Note: the PDK is modified. The flow below ran on ASAP7 with modified .lib files, in which the cells' delays, pin capacitances and power were randomly rescaled. The results are therefore not those of the original ASAP7. The other PDK files (.lef, .gds, wire RC) are unchanged.

===== src/rtl/alu_control_mc.sv =====
// Registered ALU control decoder at the ID/EX boundary.
// Sequences multi-cycle MULT/DIV and requests a pipeline stall while they run.
module alu_control_mc #(
  parameter int OP_WIDTH    = 4,
  parameter int MULT_CYCLES = 4,
  parameter int DIV_CYCLES  = 32,
  parameter int CNT_WIDTH   = 6
) (
  input  logic                clk,
  input  logic                reset,
  input  logic [3:0]          ALUOp,
  input  logic [5:0]          ALUFunction,
  input  logic                valid_in,
  input  logic                stall_in,
  input  logic                flush,
  output logic [OP_WIDTH-1:0] ALUOperation,
  output logic                valid_out,
  output logic                shamt_sel,
  output logic                jr_sel,
  output logic                stall_req,
  output logic                mc_done
);

  typedef enum logic [1:0] {
    IDLE,
    MC_RUN,
    MC_DONE
  } state_e;

  localparam logic [OP_WIDTH-1:0] OP_NOP = OP_WIDTH'(15);
  localparam logic [CNT_WIDTH-1:0] MUL_LD = CNT_WIDTH'(MULT_CYCLES - 1);
  localparam logic [CNT_WIDTH-1:0] DIV_LD = CNT_WIDTH'(DIV_CYCLES - 1);
  localparam logic [CNT_WIDTH-1:0] CNT_ONE = CNT_WIDTH'(1);

  logic [OP_WIDTH-1:0]  op_q, op_d;
  logic                 valid_q, valid_d;
  logic                 sh_q, sh_d;
  logic                 jr_q, jr_d;
  state_e               state_q, state_d;
  logic [CNT_WIDTH-1:0] cnt_q, cnt_d;

  logic                 is_r;
  logic [3:0]           dec_op;
  logic                 dec_sh;
  logic                 dec_jr;
  logic                 dec_mul;
  logic                 dec_div;
  logic [CNT_WIDTH-1:0] dec_ld;

  assign is_r = (ALUOp == 4'b0111);

  always_comb begin
    dec_op = 4'd15;
    unique case (1'b1)
      is_r && ALUFunction == 6'b100100: dec_op = 4'd0;
      is_r && ALUFunction == 6'b100101: dec_op = 4'd1;
      is_r && ALUFunction == 6'b100111: dec_op = 4'd2;
      is_r && ALUFunction == 6'b100000: dec_op = 4'd3;
      is_r && ALUFunction == 6'b100010: dec_op = 4'd4;
      is_r && ALUFunction == 6'b000000: dec_op = 4'd5;
      is_r && ALUFunction == 6'b000010: dec_op = 4'd6;
      is_r && ALUFunction == 6'b000011: dec_op = 4'd8;
      is_r && ALUFunction == 6'b011000: dec_op = 4'd13;
      is_r && ALUFunction == 6'b011010: dec_op = 4'd14;
      is_r && ALUFunction == 6'b001000: dec_op = 4'd10;
      ALUOp == 4'b0100:                 dec_op = 4'd3;
      ALUOp == 4'b0101:                 dec_op = 4'd1;
      ALUOp == 4'b0010:                 dec_op = 4'd7;
      ALUOp == 4'b0011:                 dec_op = 4'd0;
      ALUOp == 4'b0001:                 dec_op = 4'd4;
      ALUOp == 4'b0110:                 dec_op = 4'd9;
      ALUOp == 4'b1000:                 dec_op = 4'd11;
      ALUOp == 4'b1001:                 dec_op = 4'd12;
      default:                          dec_op = 4'd15;
    endcase
  end

  assign dec_sh  = (dec_op == 4'd5) || (dec_op == 4'd6) || (dec_op == 4'd8);
  assign dec_jr  = (dec_op == 4'd10);
  assign dec_mul = (dec_op == 4'd13);
  assign dec_div = (dec_op == 4'd14);
  assign dec_ld  = dec_mul ? MUL_LD : DIV_LD;

  assign stall_req = (state_q == MC_RUN);
  assign mc_done   = (state_q == MC_DONE);

  always_comb begin
    op_d    = op_q;
    valid_d = valid_q;
    sh_d    = sh_q;
    jr_d    = jr_q;
    state_d = state_q;
    cnt_d   = cnt_q;
    if (flush) begin
      op_d    = OP_NOP;
      valid_d = 1'b0;
      sh_d    = 1'b0;
      jr_d    = 1'b0;
      state_d = IDLE;
      cnt_d   = '0;
    end else begin
      // A running op keeps counting even under an external stall.
      if (state_q == MC_RUN) begin
        if (cnt_q <= CNT_ONE) begin
          cnt_d   = '0;
          state_d = MC_DONE;
        end else begin
          cnt_d = cnt_q - CNT_ONE;
        end
      end else if (state_q == MC_DONE) begin
        state_d = IDLE;
      end
      if (!stall_in && !stall_req) begin
        op_d    = OP_WIDTH'(dec_op);
        valid_d = valid_in;
        sh_d    = dec_sh;
        jr_d    = dec_jr;
        if (valid_in && (dec_mul || dec_div)) begin
          cnt_d   = dec_ld;
          state_d = (dec_ld == '0) ? MC_DONE : MC_RUN;
        end
      end
    end
  end

  always_ff @(posedge clk or negedge reset) begin
    if (!reset) begin
      op_q    <= OP_NOP;
      valid_q <= 1'b0;
      sh_q    <= 1'b0;
      jr_q    <= 1'b0;
      state_q <= IDLE;
      cnt_q   <= '0;
    end else begin
      op_q    <= op_d;
      valid_q <= valid_d;
      sh_q    <= sh_d;
      jr_q    <= jr_d;
      state_q <= state_d;
      cnt_q   <= cnt_d;
    end
  end

  assign ALUOperation = op_q;
  assign valid_out    = valid_q;
  assign shamt_sel    = sh_q;
  assign jr_sel       = jr_q;

endmodule


===== config.mk =====
export PLATFORM = asap7
export DESIGN_NAME = alu_control_mc
export DESIGN_NICKNAME = d
export VERILOG_FILES = /design/src/rtl/alu_control_mc.sv
export SDC_FILE = /design/constraint.sdc
export NUM_CORES = 1
export LEC_CHECK = 0
export BC_NLDM_LIB_FILES = /design/modified/asap7sc7p5t_AO_RVT_FF_nldm_211120.lib /design/modified/asap7sc7p5t_INVBUF_RVT_FF_nldm_220122.lib /design/modified/asap7sc7p5t_OA_RVT_FF_nldm_211120.lib /design/modified/asap7sc7p5t_SIMPLE_RVT_FF_nldm_211120.lib /design/modified/asap7sc7p5t_SEQ_RVT_FF_nldm_220123.lib
export BUFFER_PORTS_ARGS = -buffer_cell BUFx2_ASAP7_75t_R
export CAP_MARGIN = 20
export CORE_UTILIZATION = 30
export CORNER = BC
export DETAILED_ROUTE_END_ITERATION = 16
export SYNTH_ARGS = -nofsm -noshare
export SYNTH_HDL_FRONTEND = slang
export SYNTH_SLANG_ARGS = --single-unit

===== constraint.sdc =====
# times in ps, capacitances in fF
create_clock -name clk -period 155 [get_ports clk]
set_input_delay 23.25 -clock clk [delete_from_list [all_inputs] [get_ports clk]]
set_output_delay 23.25 -clock clk [all_outputs]
set_load 2 [all_outputs]

===== asap7_excerpts/config.mk =====
# Some lines of asap7/config.mk
# A value set with ?= is a default, which the design's own settings replace.
export DONT_USE_CELLS          = *x1p*_ASAP7* *xp*_ASAP7*
export DONT_USE_CELLS          += SDF* ICG*
export MIN_ROUTING_LAYER       ?= M2
export MIN_CLK_ROUTING_LAYER   ?= M4
export MAX_ROUTING_LAYER       ?= M7

===== asap7_excerpts/tech.lef =====
# Some lines of asap7/lef/asap7_tech_1x_201209.lef
LAYER M2
  TYPE ROUTING ;
  DIRECTION HORIZONTAL ;
  WIDTH 0.018 ;
  PITCH 0.045 0.036 ;
END M2
LAYER M3
  TYPE ROUTING ;
  DIRECTION VERTICAL ;
  PITCH 0.036 ;
  WIDTH 0.018 ;
END M3
LAYER M4
  TYPE ROUTING ;
  DIRECTION HORIZONTAL ;
  PITCH 0.048 ;
  WIDTH 0.024 ;
END M4
LAYER M5
  TYPE ROUTING ;
  DIRECTION VERTICAL ;
  PITCH 0.048 ;
  WIDTH 0.024 ;
END M5
LAYER M6
  TYPE ROUTING ;
  DIRECTION HORIZONTAL ;
  PITCH 0.064 ;
  WIDTH 0.032 ;
END M6
LAYER M7
  TYPE ROUTING ;
  DIRECTION VERTICAL ;
  PITCH 0.064 ;
  WIDTH 0.032 ;
  TYPE ROUTING ;
  DIRECTION VERTICAL ;
END M7
# Some lines of asap7/lef/asap7sc7p5t_28_R_1x_220121a.lef
SITE asap7sc7p5t
  CLASS CORE ;
  SIZE 0.054 BY 0.270 ;
END asap7sc7p5t

===== asap7_excerpts/setRC.tcl =====
# Some lines of asap7/setRC.tcl
# kohm/um and fF/um, for estimates until the routed wires are extracted.
set_layer_rc -layer M2 -resistance 4.62311E-02 -capacitance 1.84542E-01
set_layer_rc -layer M3 -resistance 3.63251E-02 -capacitance 1.53955E-01
set_layer_rc -layer M4 -resistance 2.03083E-02 -capacitance 1.89434E-01
set_layer_rc -layer M5 -resistance 1.93005E-02 -capacitance 1.71593E-01
set_layer_rc -layer M6 -resistance 1.18619E-02 -capacitance 1.76146E-01
set_layer_rc -layer M7 -resistance 1.25311E-02 -capacitance 1.47030E-01
set_wire_rc -signal -resistance 3.23151E-02 -capacitance 1.73323E-01
set_wire_rc -clock -resistance 5.13971E-02 -capacitance 1.44549E-01

===== asap7_excerpts/modified/cells.lib =====
/* modified .lib (not the original values) */
/* An excerpt, not the whole library; the values are the modified ones that the flow read. It holds,
   for a selection of cell families, the type with the most instances after synthesis of run 1. Some
   cells of the worst setup path after synthesis of run 1 are included. Delay tables are given for
   some arcs of that path, cut to the rows and columns near its slews and loads. The other tables
   are samples, cut to their first index points. All files have the units and conditions of the
   first. Everything else is left out. */
/* /design/modified/asap7sc7p5t_AO_RVT_FF_nldm_211120.lib (modified) */
library (asap7sc7p5t_AO_RVT_FF_nldm_211120) {
  delay_model : table_lookup;
  capacitive_load_unit (1,ff);
  leakage_power_unit : "1pW";
  time_unit : "1ps";
  voltage_unit : "1V";
  input_threshold_pct_fall : 50;
  input_threshold_pct_rise : 50;
  nom_voltage : 0.77;
  output_threshold_pct_fall : 50;
  output_threshold_pct_rise : 50;
  slew_lower_threshold_pct_fall : 10;
  slew_lower_threshold_pct_rise : 10;
  slew_upper_threshold_pct_fall : 90;
  slew_upper_threshold_pct_rise : 90;
  lu_table_template (delay_template_7x7_x1) {
    variable_1 : input_net_transition;
    variable_2 : total_output_net_capacitance;
  }
  cell (AO21x1_ASAP7_75t_R) {
    area : 0.08748;
    leakage_power () {
      value : 72.1733;
    }
    pin (Y) {
      direction : output;
      function : "(A1 * A2) + (B)";
      timing () {
        related_pin : "A2";
        timing_sense : positive_unate;
        timing_type : combinational;
        cell_rise (delay_template_7x7_x1) {
          index_1 ("5, 10");
          index_2 ("0.72, 1.44, 2.88");
          values ( \
            "6.93868, 8.2101, 10.4876", \
            "7.71288, 8.98257, 11.2623" \
          );
        }
      }
    }
    pin (A1) {
      direction : input;
      capacitance : 0.496006;
    }
    pin (A2) {
      direction : input;
      capacitance : 0.507338;
    }
    pin (B) {
      direction : input;
      capacitance : 0.50757;
    }
  }
}
/* /design/modified/asap7sc7p5t_INVBUF_RVT_FF_nldm_220122.lib (modified) */
library (asap7sc7p5t_INVBUF_RVT_FF_nldm_211120) {
  lu_table_template (delay_template_7x7_x1) {
    variable_1 : input_net_transition;
    variable_2 : total_output_net_capacitance;
  }
  power_lut_template (power_template_7x7_x1) {
    variable_1 : input_transition_time;
    variable_2 : total_output_net_capacitance;
  }
  cell (BUFx2_ASAP7_75t_R) {
    area : 0.0729;
    leakage_power () {
      value : 69.5829;
    }
    pin (Y) {
      direction : output;
      function : "A";
      timing () {
        related_pin : "A";
        timing_sense : positive_unate;
        timing_type : combinational;
        cell_rise (delay_template_7x7_x1) {
          index_1 ("5, 10");
          index_2 ("1.44, 2.88");
          values ( \
            "7.6998, 9.08748", \
            "8.625, 10.0091" \
          );
        }
      }
    }
    pin (A) {
      direction : input;
      capacitance : 0.490486;
    }
  }
  cell (INVx1_ASAP7_75t_R) {
    area : 0.04374;
    leakage_power () {
      value : 40.7702;
    }
    pin (Y) {
      direction : output;
      function : "!A";
      internal_power () {
        related_pin : "A";
        rise_power (power_template_7x7_x1) {
          index_1 ("5, 10");
          index_2 ("0.72, 1.44");
          values ( \
            "0.101474, 0.104509", \
            "0.0977022, 0.0995287" \
          );
        }
      }
    }
    pin (A) {
      direction : input;
      capacitance : 0.724739;
    }
  }
  cell (INVx2_ASAP7_75t_R) {
    area : 0.05832;
    pin (Y) {
      direction : output;
      function : "!A";
      timing () {
        related_pin : "A";
        timing_sense : negative_unate;
        timing_type : combinational;
        cell_rise (delay_template_7x7_x1) {
          index_1 ("5, 10, 20");
          index_2 ("1.44, 2.88");
          values ( \
            "4.35313, 6.08326", \
            "5.58693, 7.59105", \
            "7.35047, 10.024" \
          );
        }
      }
    }
    pin (A) {
      direction : input;
      capacitance : 1.39968;
    }
  }
}
/* /design/modified/asap7sc7p5t_OA_RVT_FF_nldm_211120.lib (modified) */
library (asap7sc7p5t_OA_RVT_FF_nldm_211120) {
  lu_table_template (delay_template_7x7_x1) {
    variable_1 : input_net_transition;
    variable_2 : total_output_net_capacitance;
  }
  cell (OA211x2_ASAP7_75t_R) {
    area : 0.11664;
    leakage_power () {
      value : 95.5869;
    }
    pin (Y) {
      direction : output;
      function : "(A1 * B * C) + (A2 * B * C)";
      timing () {
        related_pin : "A1";
        timing_sense : positive_unate;
        timing_type : combinational;
        cell_rise (delay_template_7x7_x1) {
          index_1 ("5, 10");
          index_2 ("1.44, 2.88");
          values ( \
            "10.2603, 11.7891", \
            "11.0127, 12.4908" \
          );
        }
      }
    }
    pin (A1) {
      direction : input;
      capacitance : 0.459991;
    }
    pin (A2) {
      direction : input;
      capacitance : 0.484856;
    }
    pin (B) {
      direction : input;
      capacitance : 0.371464;
    }
    pin (C) {
      direction : input;
      capacitance : 0.380172;
    }
  }
}
/* /design/modified/asap7sc7p5t_SIMPLE_RVT_FF_nldm_211120.lib (modified) */
library (asap7sc7p5t_SIMPLE_RVT_FF_nldm_250407) {
  lu_table_template (delay_template_7x7) {
    variable_1 : input_net_transition;
    variable_2 : total_output_net_capacitance;
  }
  power_lut_template (power_template_7x7) {
    variable_1 : input_transition_time;
    variable_2 : total_output_net_capacitance;
  }
  cell (AND2x4_ASAP7_75t_R) {
    area : 0.1458;
    cell_leakage_power : 254.068;
    leakage_power () {
      value : 254.068;
    }
    pin (Y) {
      direction : output;
      function : "(A * B)";
    }
    pin (A) {
      direction : input;
      capacitance : 0.8575;
    }
    pin (B) {
      direction : input;
      capacitance : 0.826348;
    }
  }
  cell (AND3x4_ASAP7_75t_R) {
    area : 0.20412;
    pin (Y) {
      direction : output;
      function : "(A * B * C)";
      timing () {
        related_pin : "C";
        timing_sense : positive_unate;
        timing_type : combinational;
        cell_rise (delay_template_7x7) {
          index_1 ("5, 10");
          index_2 ("2.88, 5.76");
          values ( \
            "20.7938, 23.747", \
            "21.6579, 24.6117" \
          );
        }
      }
    }
    pin (A) {
      direction : input;
      capacitance : 0.824798;
    }
    pin (B) {
      direction : input;
      capacitance : 0.79094;
    }
    pin (C) {
      direction : input;
      capacitance : 0.817904;
    }
  }
  cell (NAND2x1_ASAP7_75t_R) {
    area : 0.08748;
    cell_leakage_power : 76.6739;
    leakage_power () {
      value : 76.6739;
    }
    pin (Y) {
      direction : output;
      function : "(!A) + (!B)";
      timing () {
        related_pin : "A";
        timing_sense : negative_unate;
        timing_type : combinational;
        cell_rise (delay_template_7x7) {
          index_1 ("5, 10");
          index_2 ("0.72, 1.44");
          values ( \
            "6.20395, 7.80576", \
            "7.51518, 9.12656" \
          );
        }
      }
    }
    pin (A) {
      direction : input;
      capacitance : 1.17609;
    }
    pin (B) {
      direction : input;
      capacitance : 1.1778;
    }
  }
  cell (NOR2x1_ASAP7_75t_R) {
    area : 0.08748;
    cell_leakage_power : 42.6618;
    leakage_power () {
      value : 42.6618;
    }
    pin (Y) {
      direction : output;
      function : "(!A * !B)";
      timing () {
        related_pin : "A";
        timing_sense : negative_unate;
        timing_type : combinational;
        cell_rise (delay_template_7x7) {
          index_1 ("5, 10, 20");
          index_2 ("0.72, 1.44");
          values ( \
            "5.07968, 6.49394", \
            "5.9921, 7.4515", \
            "7.16759, 8.9076" \
          );
        }
      }
    }
    pin (A) {
      direction : input;
      capacitance : 0.827974;
    }
    pin (B) {
      direction : input;
      capacitance : 0.839184;
    }
  }
  cell (OR3x1_ASAP7_75t_R) {
    area : 0.08748;
    cell_leakage_power : 93.1926;
    leakage_power () {
      value : 93.1926;
    }
    pin (Y) {
      direction : output;
      function : "(A) + (B) + (C)";
      timing () {
        related_pin : "A";
        timing_sense : positive_unate;
        timing_type : combinational;
        cell_rise (delay_template_7x7) {
          index_1 ("5, 10, 20");
          index_2 ("0.72, 1.44");
          values ( \
            "6.29088, 7.60164", \
            "7.17709, 8.4895", \
            "8.38757, 9.71888" \
          );
        }
      }
      internal_power () {
        related_pin : "C";
        rise_power (power_template_7x7) {
          index_1 ("5, 10, 20");
          index_2 ("0.72, 1.44");
          values ( \
            "0.396078, 0.409039", \
            "0.386217, 0.396524", \
            "0.376968, 0.386185" \
          );
        }
      }
    }
    pin (A) {
      direction : input;
      capacitance : 0.673306;
    }
    pin (B) {
      direction : input;
      capacitance : 0.631583;
    }
    pin (C) {
      direction : input;
      capacitance : 0.665656;
    }
  }
  cell (TIEHIx1_ASAP7_75t_R) {
    area : 0.04374;
    cell_leakage_power : 1.3924;
    leakage_power () {
      value : 1.3924;
    }
    pin (H) {
      direction : output;
      function : "1";
    }
  }
  cell (XNOR2x2_ASAP7_75t_R) {
    area : 0.16038;
    cell_leakage_power : 199.131;
    leakage_power () {
      value : 199.131;
    }
    pin (Y) {
      direction : output;
      function : "(A * B) + (!A * !B)";
      timing () {
        related_pin : "B";
        timing_sense : non_unate;
        timing_type : combinational;
        cell_rise (delay_template_7x7) {
          index_1 ("5, 10, 20, 40");
          index_2 ("1.44, 2.88");
          values ( \
            "13.7907, 15.3364", \
            "14.7886, 16.3296", \
            "16.58, 18.12", \
            "19.0291, 20.5707" \
          );
        }
      }
    }
    pin (A) {
      direction : input;
      capacitance : 0.963194;
    }
    pin (B) {
      direction : input;
      capacitance : 0.902763;
    }
  }
}
/* /design/modified/asap7sc7p5t_SEQ_RVT_FF_nldm_220123.lib (modified) */
library (asap7sc7p5t_SEQ_RVT_FF_nldm_220123) {
  lu_table_template (delay_template_7x7) {
    variable_1 : input_net_transition;
    variable_2 : total_output_net_capacitance;
  }
  power_lut_template (passive_power_template_7x1) {
    variable_1 : input_transition_time;
  }
  cell (DFFASRHQNx1_ASAP7_75t_R) {
    area : 0.37908;
    leakage_power () {
      value : 158.257;
    }
    pin (QN) {
      direction : output;
      function : "IQN";
      timing () {
        related_pin : "CLK";
        timing_sense : non_unate;
        timing_type : rising_edge;
        cell_fall (delay_template_7x7) {
          index_1 ("5, 10, 20");
          index_2 ("1.44, 2.88");
          values ( \
            "24.2644, 28.054", \
            "25.1867, 28.9767", \
            "26.8643, 30.6595" \
          );
        }
      }
    }
    pin (CLK) {
      direction : input;
      capacitance : 0.548436;
      internal_power () {
        when : "(!D * !RESETN * !SETN * !QN)";
        rise_power (passive_power_template_7x1) {
          index_1 ("5, 10, 20");
          values ( \
            "0.22746, 0.224169, 0.220981" \
          );
        }
      }
    }
    pin (D) {
      direction : input;
      capacitance : 0.679538;
    }
    pin (RESETN) {
      direction : input;
      capacitance : 0.875171;
    }
    pin (SETN) {
      direction : input;
      capacitance : 1.26926;
    }
    ff (IQN,IQNN) {
      clear : "!SETN";
      clocked_on : "CLK";
      next_state : "!D";
      preset : "!RESETN";
    }
  }
}

# results with the modified .lib
* Yosys cells after proc, flatten, opt, wreduce, memory -nomap -nowiden
Cells that the tools add are included.
** Storage, ports and cells
- Flip-flop bits (word level) :: 15
- Logic and storage cells :: 82
- Output and inout bits :: 9
** Operators by class
- Add/sub/neg operators :: 1
- $lt $le $gt $ge :: 1
- Multiplexer cells :: 22
- Reductions and logical operators :: 25
- Equal/unequal tests :: 27
** Operators with widths (count)
- case mux 4 bit (15 select lines) :: 1
- == test 6 bit (second input constant) :: 5
- 2-to-1 mux 6 bit :: 5
- == test 4 x 3 -> 1 bit (second input constant) :: 6
- == test 4 bit (second input constant) :: 6
- 2-to-1 mux 2 bit :: 7
- logical AND 1 bit :: 13
- == test 6 x 2 -> 1 bit (second input constant) :: 2
- == test 6 x 5 -> 1 bit (second input constant) :: 2
- logical NOT 6 bit :: 2
- == test 4 x 2 -> 1 bit (second input constant) :: 2
- 2-to-1 mux 4 bit :: 2
- OR reduction 2 bit :: 4
- == test 6 x 4 -> 1 bit (second input constant) :: 1
- <= comparator 6 x 1 -> 1 bit (second input constant) :: 1
- 2-to-1 mux 1 bit :: 6
- subtractor 6 x 1 -> 6 bit (second input constant) :: 1
- 2-to-1 mux 5 bit :: 1
- == test 4 x 1 -> 1 bit (second input constant) :: 1
- logical OR 1 bit :: 3
- == test 2 x 1 -> 1 bit (second input constant) :: 1
- == test 2 bit (second input constant) :: 1
- logical NOT 1 bit :: 2
- nonzero test 2 bit :: 1

* Logic depth before layout (Yosys ltp)
Gate-level depths: netlist of run 1.
- Depth in word-level cells :: 11
- Gate-level depth with buffers :: 7
- Gate-level depth less buffers :: 6

* Worst setup path before layout of run 1
No wires, ideal clock.
- Path kind :: reg2reg
- Start :: reg state_q[0]
- End :: reg cnt_q[4]
- Path slack :: 28.4 ps
- Data required time :: 146.3 ps
- Clock period less this slack :: 126.6 ps
- Setup time :: 8.7 ps
- Stages on the path, launching flop included :: 7
- Arrival time :: 117.9 ps
- Cell sequence :: DFFASRHQNx1 INVx2 AND3x4 AND4x1 XNOR2x2 AO21x1 AND2x4
** On the way
- Word-level cells in the longest chain between the ends :: 5
- Elaborated cells on any way between the ends :: 7
** RTL lines
- from (decl) :: RTL line 39 : state_e state_q, state_d;
- from (signal assigned) :: RTL line 139 : state_q <= state_d;
- == test 2 x 1 -> 1 bit (*) :: RTL line 84, 103
- 2-to-1 mux 6 bit / logical NOT 1 bit (equally long branches) :: RTL line 103, 113
- 2-to-1 mux 6 bit / logical AND 1 bit (equally long branches) :: RTL line 118, 113
- 2-to-1 mux 6 bit (*) :: RTL line 113 : if (!stall_in && !stall_req) begin
- 2-to-1 mux 6 bit (*) :: RTL line 94 : if (flush) begin
- via cnt_d[4] :: RTL line 40 : logic [CNT_WIDTH-1:0] cnt_q, cnt_d;
- to (signal assigned) :: RTL line 140 : cnt_q <= cnt_d;
- to (decl) :: RTL line 40
Mark *: on every way through the listed nets, which the timed path passes. The rest lies on a longest branch.
A chain may end at the register's enable or synchronous reset.

* Final worst setup path of run 1
Ends and elaborated chain as after synthesis.

* Cells and area after synthesis of run 1, for the excerpt's cell types
** Cells by type
- INVx1 :: count 22, area 0.962 µm²
- DFFASRHQNx1 :: count 15, area 5.686 µm²
- OR3x1 :: count 11, area 0.962 µm²
- AO21x1 :: count 8, area 0.700 µm²
- NOR2x1 :: count 8, area 0.700 µm²
- BUFx2 :: count 8, area 0.583 µm²
- XNOR2x2 :: count 6, area 0.962 µm²
- NAND2x1 :: count 6, area 0.525 µm²
- AND2x4 :: count 4, area 0.583 µm²
- OA211x2 :: count 4, area 0.467 µm²
- INVx2 :: count 2, area 0.117 µm²
- AND3x4 :: count 1, area 0.204 µm²
- TIEHIx1 :: count 1, area 0.044 µm²
- other types (25) :: count 56, area 6.517 µm²
- total :: count 152, area 19.012 µm²

* Worst setup path after synthesis of run 1, arc by arc
No wires, ideal clock.
** Launch
- Path kind :: reg2reg
- Clock arrival at the launching flip-flop :: 0.0 ps
** Arc by arc
- DFFASRHQNx1 :: arc CLK -> QN, transitions rise -> fall, input transition 0.0 ps, load capacitance 2.68 fF, cell delay 26.6 ps, arrival at the output 26.6 ps
- INVx2 :: arc A -> Y, transitions fall -> rise, input transition 15.4 ps, load capacitance 1.76 fF, cell delay 7.1 ps, arrival at the output 33.7 ps
- AND3x4 :: arc C -> Y, transitions rise -> rise, input transition 8.3 ps, load capacitance 3.92 fF, cell delay 22.4 ps, arrival at the output 56.1 ps
- AND4x1 :: arc D -> Y, transitions rise -> rise, input transition 12.1 ps, load capacitance 2.08 fF, cell delay 27.4 ps, arrival at the output 83.5 ps
- XNOR2x2 :: arc B -> Y, transitions rise -> rise, input transition 18.4 ps, load capacitance 0.51 fF, cell delay 15.3 ps, arrival at the output 98.8 ps
- AO21x1 :: arc A2 -> Y, transitions rise -> rise, input transition 4.3 ps, load capacitance 0.82 fF, cell delay 7.0 ps, arrival at the output 105.8 ps
- AND2x4 :: arc B -> Y, transitions rise -> rise, input transition 4.7 ps, load capacitance 0.68 fF, cell delay 12.0 ps, arrival at the output 117.9 ps
** At the end point
- Arrival time :: 117.9 ps
- Data required time :: 146.3 ps
- Path slack :: 28.4 ps

# results with the modified .lib
==> metrics.cfg, run 1 <==
[place]
hpwl_um = 297.6
gp_congestion = 0.5587
port_buffers = 23

[grt]
gr-total-overflow = 0
grt_max_degree = 16
grt_pass1_vias = 1331
grt_pass1_wl_um = 589
grtUsageTotal = 0.04611

[run_status]
status = finished, final reports clean

[setup_path]
r2r-start = state_q[0]
max_stage_delay_ps = 29
crit_path_start_kind = flop
cp_max_fo = 5
cp.buffers_inverters = 1
worstSetupStartpoint = state_q[0]
crit_chain = INVx2 -> AND3x4 -> AND4x1 -> XNOR2x2 -> AO21x1 -> AND2x4
cp_slowest_cell = DFFASRHQNx1
path_class = flop to flop
required_ps = 166
crit_arrival_ps = 143
cp-end-kind = flop
cp_top_family = simple AND/OR/NAND/NOR gates

[synth]
yosysWarnings = 1
synthDominantCellAreaShare = 0.2991
synthArstFlopShare = 1.000
synth_cell_types = 38
ys_seq_area_frac = 0.2991
synthesis.area_sq_um = 19.01
synthCells = 152
ys_ff_latch = 15
synth_area_leader_cell = DFFASRHQNx1
synth_area_leaders = DFFASRHQNx1, OR4x1, INVx1, OR3x1, XNOR2x2
synth-main-ff-cell = DFFASRHQNx1
syn_area_per_cell_sq_um = 0.1251

[floorplanning]
die_h_um = 9.960
rows = 29
die-area_sq_um = 99.20
initial_utilization = 0.3080
io_pins = 24
core-area_sq_um = 61.73
die_w_um = 9.960

[cts]
post_cts_resized = 0
insertion_delay_ps = 18
cts_htree_levels = 1
clock-sinks = 15
path_clk_slew_ps = 12
cts_tree = built
cts_root_buf = BUFx2
hold_buffers = 0
cts_buffer_depth = 2
cts_buffers = 3
postCtsSetupBuffers = 0

[timing]
hold_viol_final = 0
final.setup.tns_ps = 0
rsz0062_at_grt = no
fin_crit_ps = 132.0
fmax_mhz = 7573
tightest_slew_ps = 36.09
finalSetupViolations = 0
post-route-period-util = 0.8519
slew_headroom = 0.8872
slew_viol_final = 0
fin_skew_ps = 1.056

[cells_and_area]
n_antenna_cell = 0
syn_to_final_growth_pct = 16.87
nNetsFinal = 197
drive_gt1_frac = 0.3425
fillCellCount = 336
post-route-util = 0.3599

[drt]
dr.pass1.iters = 2
wl_per_cell_um = 1.506
num_vias = 1413
routed_via_density = 5.912
drt_wl_total_um = 360
drc = 0
postRouteAntennaNets = 0
dr.first_iter.drc_count = 30

[power]
p_leak_nw = 13.35
peakVddDrop_uv = 1781
power_density_nw_per_um2 = 10030

[worst_hold_path]
hold_path_class = primary input to async pin

[job]
drv_cap = 0

[per-stage QoR]
step | worst slack, ps | area [sq um] | hold WS, ps | std cells | power (mW)
finish | 22.96 | 22.22 | 8.349 | 239 | 0.2228
global route | 20.89 | 22.22 | 8.617 | 239 | 0.2321
CTS | 23.56 | 22.22 | 8.945 | 239 | 0.2231
detailed placement | 24.30 | 21.91 | 21.99 | 235 | 0.1449
global placement | 23.94 | 21.91 | 21.84 | 235 | 0.1445
floorplan | 28.41 | 19.62 | 7.775 | 166 | 0.1305
[cell type report]
cell class,count,area (sq um),area share
tap,58,1.691,0.07612
clock buffer,4,0.3062,0.01378
timing repair buffer,23,1.677,0.07546
multi-input combinational,99,11.05,0.4974
sequential,15,5.686,0.2559
inverter,25,1.152,0.05184
tie,15,0.6561,0.02953
[placed cells by master, fill, tap and decap left out, types with 2 or more instances in the layout]
| cell | synthesis | routed |
|---|---|---|
| AND2x2 | 4 | 4 |
| AND2x4 | 4 | 4 |
| AND3x1 | 3 | 3 |
| AND4x1 | 3 | 3 |
| AND5x1 | 2 | 2 |
| AO21x1 | 8 | 8 |
| AOI211x1 | 2 | 2 |
| AOI22x1 | 3 | 3 |
| BUFx2 | 8 | 26 |
| DFFASRHQNx1 | 15 | 15 |
| INVx1 | 22 | 22 |
| INVx2 | 2 | 2 |
| NAND2x1 | 6 | 6 |
| NOR2x1 | 8 | 8 |
| NOR3x1 | 2 | 2 |
| OA211x2 | 4 | 4 |
| OA21x2 | 3 | 3 |
| OR2x2 | 5 | 5 |
| OR3x1 | 11 | 11 |
| OR4x1 | 10 | 10 |
| OR5x1 | 4 | 4 |
| TIEHIx1 | 1 | 15 |
| XNOR2x2 | 6 | 6 |
[synthesized netlist by cell type, types with 3 or more instances]
cell / n
AND2x2: 4
AND2x4: 4
AND3x1: 3
AND4x1: 3
AO21x1: 8
AOI22x1: 3
BUFx2: 8
DFFASRHQNx1: 15
INVx1: 22
NAND2x1: 6
NOR2x1: 8
OA211x2: 4
OA21x2: 3
OR2x2: 5
OR3x1: 11
OR4x1: 10
OR5x1: 4
XNOR2x2: 6
[cells by family (layout without fill, tap and decap cells)]
group           count (synthesis)  in the layout  share of synthesized area
buf+inv                        37             52                     0.1173
compound gates                 27             27                     0.1710
other cells                     1             15                   0.002301
xor+xnor                        7              7                    0.05905
simple gates                   65             65                     0.3512
flops                          15             15                     0.2991
[per-layer routing]
layer	track usage	routed length (um)	vias up
M1	-	-	568
M2	0.1045	153	782
M3	0.08812	169	50
M4	0.01109	23	13
M5	0.02142	14	0
M6	0	0	0
M7	0	0	-
[power breakdown]
| group | internal (mW) | total, mW | switching, mW |
|---|---|---|---|
| combinational | 0.0288 | 0.0733 | 0.0445 |
| clock | 0.0313 | 0.0798 | 0.0485 |
| sequential | 0.0674 | 0.0698 | 0.00237 |
[flip-flops by register name, indices dropped and copies added, names as in the netlist]
register / cells
state_q: 2
cnt_q: 6
ALUOperation: 4
valid_out: 1
shamt_sel: 1
jr_sel: 1
[path summary, 6_finish.rpt]
check | depth (start not counted) | slack, ps | to
min in group clk | 2 | 12 | shamt_sel
max reg2reg | 6 | 23 | cnt_q[4]
max | 6 | 23 | cnt_q[4]
min reg2reg | 1 | 22 | ALUOperation[0]
max in group asynchronous | 1 | 130 | ALUOperation[1]
min | 1 | 8 | cnt_q[5]
(Power assumes the default switching activity.)
==> inputs of run 2 (changes only) <==
--- a/config.mk
+++ b/config.mk
@@ -7,7 +7,6 @@
 export LEC_CHECK = 0
 export BC_NLDM_LIB_FILES = /design/modified/asap7sc7p5t_AO_RVT_FF_nldm_211120.lib /design/modified/asap7sc7p5t_INVBUF_RVT_FF_nldm_220122.lib /design/modified/asap7sc7p5t_OA_RVT_FF_nldm_211120.lib /design/modified/asap7sc7p5t_SIMPLE_RVT_FF_nldm_211120.lib /design/modified/asap7sc7p5t_SEQ_RVT_FF_nldm_220123.lib
 export BUFFER_PORTS_ARGS = -buffer_cell BUFx2_ASAP7_75t_R
-export CAP_MARGIN = 20
 export CORE_UTILIZATION = 30
 export CORNER = BC
 export DETAILED_ROUTE_END_ITERATION = 16
==> constraint.sdc (replaced) <==
# times in ps, capacitances in fF
create_clock -name clk -period 155 [get_ports clk]
set_input_delay 31 -clock clk [delete_from_list [all_inputs] [get_ports clk]]
set_output_delay 31 -clock clk [all_outputs]
set_load 2 [all_outputs]
# results with the modified .lib
==> run 2 against run 1 <==
Hold slack better by 8.7 ps; fmax is 1.0% lower; register-to-register slack hardly changed; global-route usage is 0.25 points lower; worst setup slack worse by 1.4 ps; die area stayed put; critical endpoint unchanged.
==> metrics.cfg, run 2 (synthesis results as in run 1) <==
[timing]
slew_viol_final = 0
fin_crit_ps = 133.4
post-route-period-util = 0.8607
tightest_slew_ps = 36.70
slew_headroom = 0.8853
postLayoutSetupSlackWorst_ps = 21.60
fmax_mhz = 7496
rsz0062_at_grt = no
hold_viol_final = 0
final.setup.tns_ps = 0
finalSetupViolations = 0
fin_skew_ps = 1.438

[setup_path]
crit_path_start_kind = flop
cp_max_fo = 5
cp_slowest_cell = DFFASRHQNx1
crit_arrival_ps = 144
required_ps = 165
r2r_cells = 6
r2r_slack_ps = 22
cp-end-kind = flop
max_stage_delay_ps = 30
crit_chain = INVx2 -> AND3x4 -> AND4x1 -> XNOR2x2 -> AO21x1 -> AND2x4
path_class = flop to flop

[cts]
cts_buffer_depth = 2
clock-sinks = 15
cts_htree_levels = 1
hold_buffers = 0
postCtsSetupBuffers = 0
cts_tree = built
post_cts_resized = 0
cts_buffers = 3
path_clk_slew_ps = 13
cts_root_buf = BUFx2
insertion_delay_ps = 19

[cells_and_area]
nNetsFinal = 197
mostFrequentLayoutCell = BUFx2
drive_gt1_frac = 0.3425
most-common-layout-cells = BUFx2, INVx1, DFFASRHQNx1, TIEHIx1, OR3x1
syn_to_final_growth_pct = 16.72
largest_reg_flops = 6
largest-register = cnt_q
n_antenna_cell = 0
fillCellCount = 333

[drt]
wl_m2_um = 149
routed-wl-m4_um = 22
wl_m3_um = 160
num_vias = 1364
dr.pass1.iters = 3
top_layer = M5
drt_wl_total_um = 348
routed_via_density = 5.707
postRouteAntennaNets = 0
dr.first_iter.drc_count = 20
wl_per_cell_um = 1.456
drc = 0

[power]
p_total_mw = 0.2168
p_leak_nw = 13.34
peakVddDrop_uv = 1849
power_density_nw_per_um2 = 9768

[grt]
grt_pass1_wl_um = 563
grt_max_degree = 16
grtUsageTotal = 0.04356
gr-total-overflow = 0
grt_pass1_vias = 1279

[place]
port_buffers = 23
place_ws_ps = 18.77
hpwl_um = 281.5
gp_congestion = 0.4858

[floorplanning]
die-area_sq_um = 99.20
die_h_um = 9.960
initial_utilization = 0.3080
core-area_sq_um = 61.73
die_w_um = 9.960
io_pins = 24
rows = 29

[job]
drv_cap = 0

[run_status]
status = finished, final reports clean

[worst_hold_path]
hold_path_class = primary input to async pin

run 2: cell count changes in the layout (fill, tap and decap cells not counted):
cell,previous run,this run
BUFx3,1,0
INVx2,2,3
run 2: metal layers:
metal,track usage,vias up
M5,0.01928,0
M4,0.01068,13
M3,0.08181,47
M7,0,-
M6,0,0
M1,-,568
M2,0.1010,736
run 2: critical path: cells and delay by family, from the launching register on:
kind / cells / cell delay [ps]
compound gates: 1 / 7
flops: 1 / 30
buf+inv: 1 / 8
xor+xnor: 1 / 16
simple gates: 3 / 63
run 2: through the flow:
| stage | util | hold slack (ps) | cells | cell area (sq um) |
|---|---|---|---|---|
| floorplan | - | 15.53 | 166 | 19.62 |
| global placement | 0.3550 | 21.82 | 235 | 21.91 |
| detailed placement | 0.3550 | 22.21 | 235 | 21.91 |
| CTS | 0.3595 | 16.93 | 239 | 22.19 |
| global route | 0.3595 | 17.60 | 239 | 22.19 |
| finish | 0.3595 | 17.01 | 239 | 22.19 |
run 2: path summary, 6_finish.rpt:
check / from / end
worst max-delay path: state_q[0] / cnt_q[4]
worst min-delay path: reset / cnt_q[0]
worst max register to register: state_q[0] / cnt_q[4]
worst min register to register: ALUOperation[2] / ALUOperation[2]
max in group asynchronous: reset / ALUOperation[1]
min in group clk: flush / shamt_sel
run 2: cell type report:
type,instances,area [sq um],share of cell area
clock buffers,3,0.2187,0.009855
clock inverters,1,0.05832,0.002628
inverters,25,1.152,0.05191
multi-input cells,99,11.05,0.4980
flip-flops and latches,15,5.686,0.2562
well taps,58,1.691,0.07622
tie cells,15,0.6561,0.02957
repair buffers,23,1.677,0.07556
run 2: report_power, final:
| part | total (mW) | switching [mW] | internal, mW |
|---|---|---|---|
| sequential | 0.0695 | 0.00221 | 0.0673 |
| combinational | 0.0735 | 0.0447 | 0.0288 |
| clock | 0.0737 | 0.0509 | 0.0229 |
| total | 0.217 | 0.0978 | 0.119 |
==> inputs of run 3 (changes only) <==
--- a/config.mk
+++ b/config.mk
@@ -10,6 +10,7 @@
 export CORE_UTILIZATION = 30
 export CORNER = BC
 export DETAILED_ROUTE_END_ITERATION = 16
+export SETUP_SLACK_MARGIN = 30.0
 export SYNTH_ARGS = -nofsm -noshare
 export SYNTH_HDL_FRONTEND = slang
 export SYNTH_SLANG_ARGS = --single-unit
# results with the modified .lib
==> run 3 against run 2 <==
Total power rose by 2.8%; via count rose by 2.4%; sequential power barely moved; sequential share of layout area fell by 0.23 points; global-route usage rose by 0.14 points; first-iteration DRC count rose by 15%; die area did not move; non-clock buffer count rose by 2; worst setup slack improved by 8.3 ps; hold slack got worse by 0.40 ps; cell count rose by 0.84%; highest routed layer unchanged.
==> metrics.cfg, run 3 (synthesis results as in run 1) <==
[power]
peakVddDrop_uv = 2381
power_density_nw_per_um2 = 9953
p_leak_nw = 13.54

[floorplanning]
die_w_um = 9.960
die-area_sq_um = 99.20
io_pins = 24
core-area_sq_um = 61.73
die_h_um = 9.960
rows = 29
initial_utilization = 0.3080

[timing]
fmax_mhz = 7993
hold_viol_final = 0
worst_hold_slack_ps = 16.61
post-route-period-util = 0.8071
tightest_slew_ps = 35.66
fin_crit_ps = 125.1
final.setup.tns_ps = 0
slew_viol_final = 0
fin_skew_ps = 1.813
finalSetupViolations = 0
rsz0062_at_grt = yes
slew_headroom = 0.8885

[place]
hpwl_um = 292.7
gp_congestion = 0.4973
placed_area_sq_um = 21.91
port_buffers = 23

[setup_path]
path_class = flop to flop
cp-end-kind = flop
r2r-start = state_q[0]
max_stage_delay_ps = 29
required_ps = 166
r2r_cells = 6
r2r_end = cnt_q[4]
crit_arrival_ps = 137
cp_max_fo = 5
worstSetupStartpoint = state_q[0]
endpoint = cnt_q[4]
crit_path_start_kind = flop
crit_chain = INVx2 -> AND3x4 -> AND4x1 -> XNOR2x2 -> AO21x1 -> AND2x4
r2r_slack_ps = 30
cp_slowest_cell = DFFASRHQNx1

[grt]
grt_pass1_vias = 1324
grtUsageTotal = 0.04494
grt_pass1_wl_um = 584
grt_max_degree = 16
gr-total-overflow = 0

[cts]
cts_root_buf = BUFx2
cts_tree = built
path_clk_slew_ps = 13
cts_buffers = 3
hold_buffers = 0
cts_htree_levels = 1
clock-sinks = 15
insertion_delay_ps = 19
cts_buffer_depth = 2

[drt]
dr.pass1.iters = 3
wl_per_cell_um = 1.481
dr.first_iter.drc_count = 23
drc = 0
num_vias = 1397
routed_via_density = 5.797
postRouteAntennaNets = 0
drt_wl_total_um = 357

[cells_and_area]
n_antenna_cell = 0
mostFrequentLayoutCell = BUFx2
fillCellCount = 341
syn_to_final_growth_pct = 17.79
largest-register = cnt_q
drive_gt1_frac = 0.3497
largest_reg_flops = 6
nNetsFinal = 199
most-common-layout-cells = BUFx2, INVx1, DFFASRHQNx1, TIEHIx1, OR3x1
finish.instance_area_sq_um = 22.39

[run_status]
status = finished, final reports clean

[job]
drv_cap = 0

[worst_hold_path]
hold_path_class = primary input to async pin

==> run 3: cell count changes in the layout (fill, tap and decap cells not counted) <==
cell,change
INVx2,-1
BUFx3,+3
==> run 3: worst min-delay path by stage <==
stage,cells after the start,slack [ps],to
2_1_floorplan,0,16,ALUOperation[0]
3_3_place_gp,1,22,ALUOperation[0]
3_5_place_dp,1,22,ALUOperation[0]
4_1_cts,1,17,valid_out
5_1_grt,1,18,cnt_q[4]
6_report,1,17,valid_out
==> run 3: worst max-delay path: cells and delay by family (launching register included) <==
kind                   cells  cell delay, ps
AO/OA/AOI/OAI              1               7
flip-flops                 1              29
AND/OR/NAND/NOR            3              58
buffers and inverters      1               8
XOR/XNOR                   1              15
==> run 3: final cells by class <==
type	instances	area (sq um)	area share
Clock buffer	4	0.3062	0.01367
Inverter	25	1.152	0.05143
Multi-Input combinational cell	99	11.05	0.4935
Sequential cell	15	5.686	0.2539
Tap cell	58	1.691	0.07552
Tie cell	15	0.6561	0.02930
Timing Repair Buffer	25	1.852	0.08268
==> run 3: power by group <==
group          switching [mW]  total, mW  internal, mW
logic                  0.0443     0.0731        0.0288
clock network          0.0490     0.0802        0.0313
registers             0.00223     0.0696        0.0674
total                  0.0955      0.223         0.127
==> run 3: stage by stage <==
stage / util / setup slack (ps) / power, mW / instances
finish: 0.3628 / 29.90 / 0.2229 / 241
global route: 0.3628 / 27.98 / 0.2327 / 241
CTS: 0.3614 / 30.21 / 0.2245 / 240
detailed placement: 0.3550 / 18.51 / 0.1450 / 235
global placement: 0.3550 / 18.37 / 0.1449 / 235
floorplan: - / 30.01 / 0.1305 / 166
==> run 3: metal layers <==
| metal | GRT usage | routed length, um | share of wire |
|---|---|---|---|
| M2 | 0.1007 | 147 | 0.41 |
| M3 | 0.08970 | 175 | 0.49 |
| M4 | 0.01438 | 23 | 0.064 |
| M5 | 0.01328 | 11 | 0.031 |
| M6 | 0 | 0 | 0 |
| M7 | 0 | 0 | 0 |
==> run 3: what timing repair did <==
item                                    4_1_cts  5_1_grt
endpoints found under the setup margin        1        2
setup buffers                                 1        1
pin swaps                                     1        2
resized for setup                             0        0
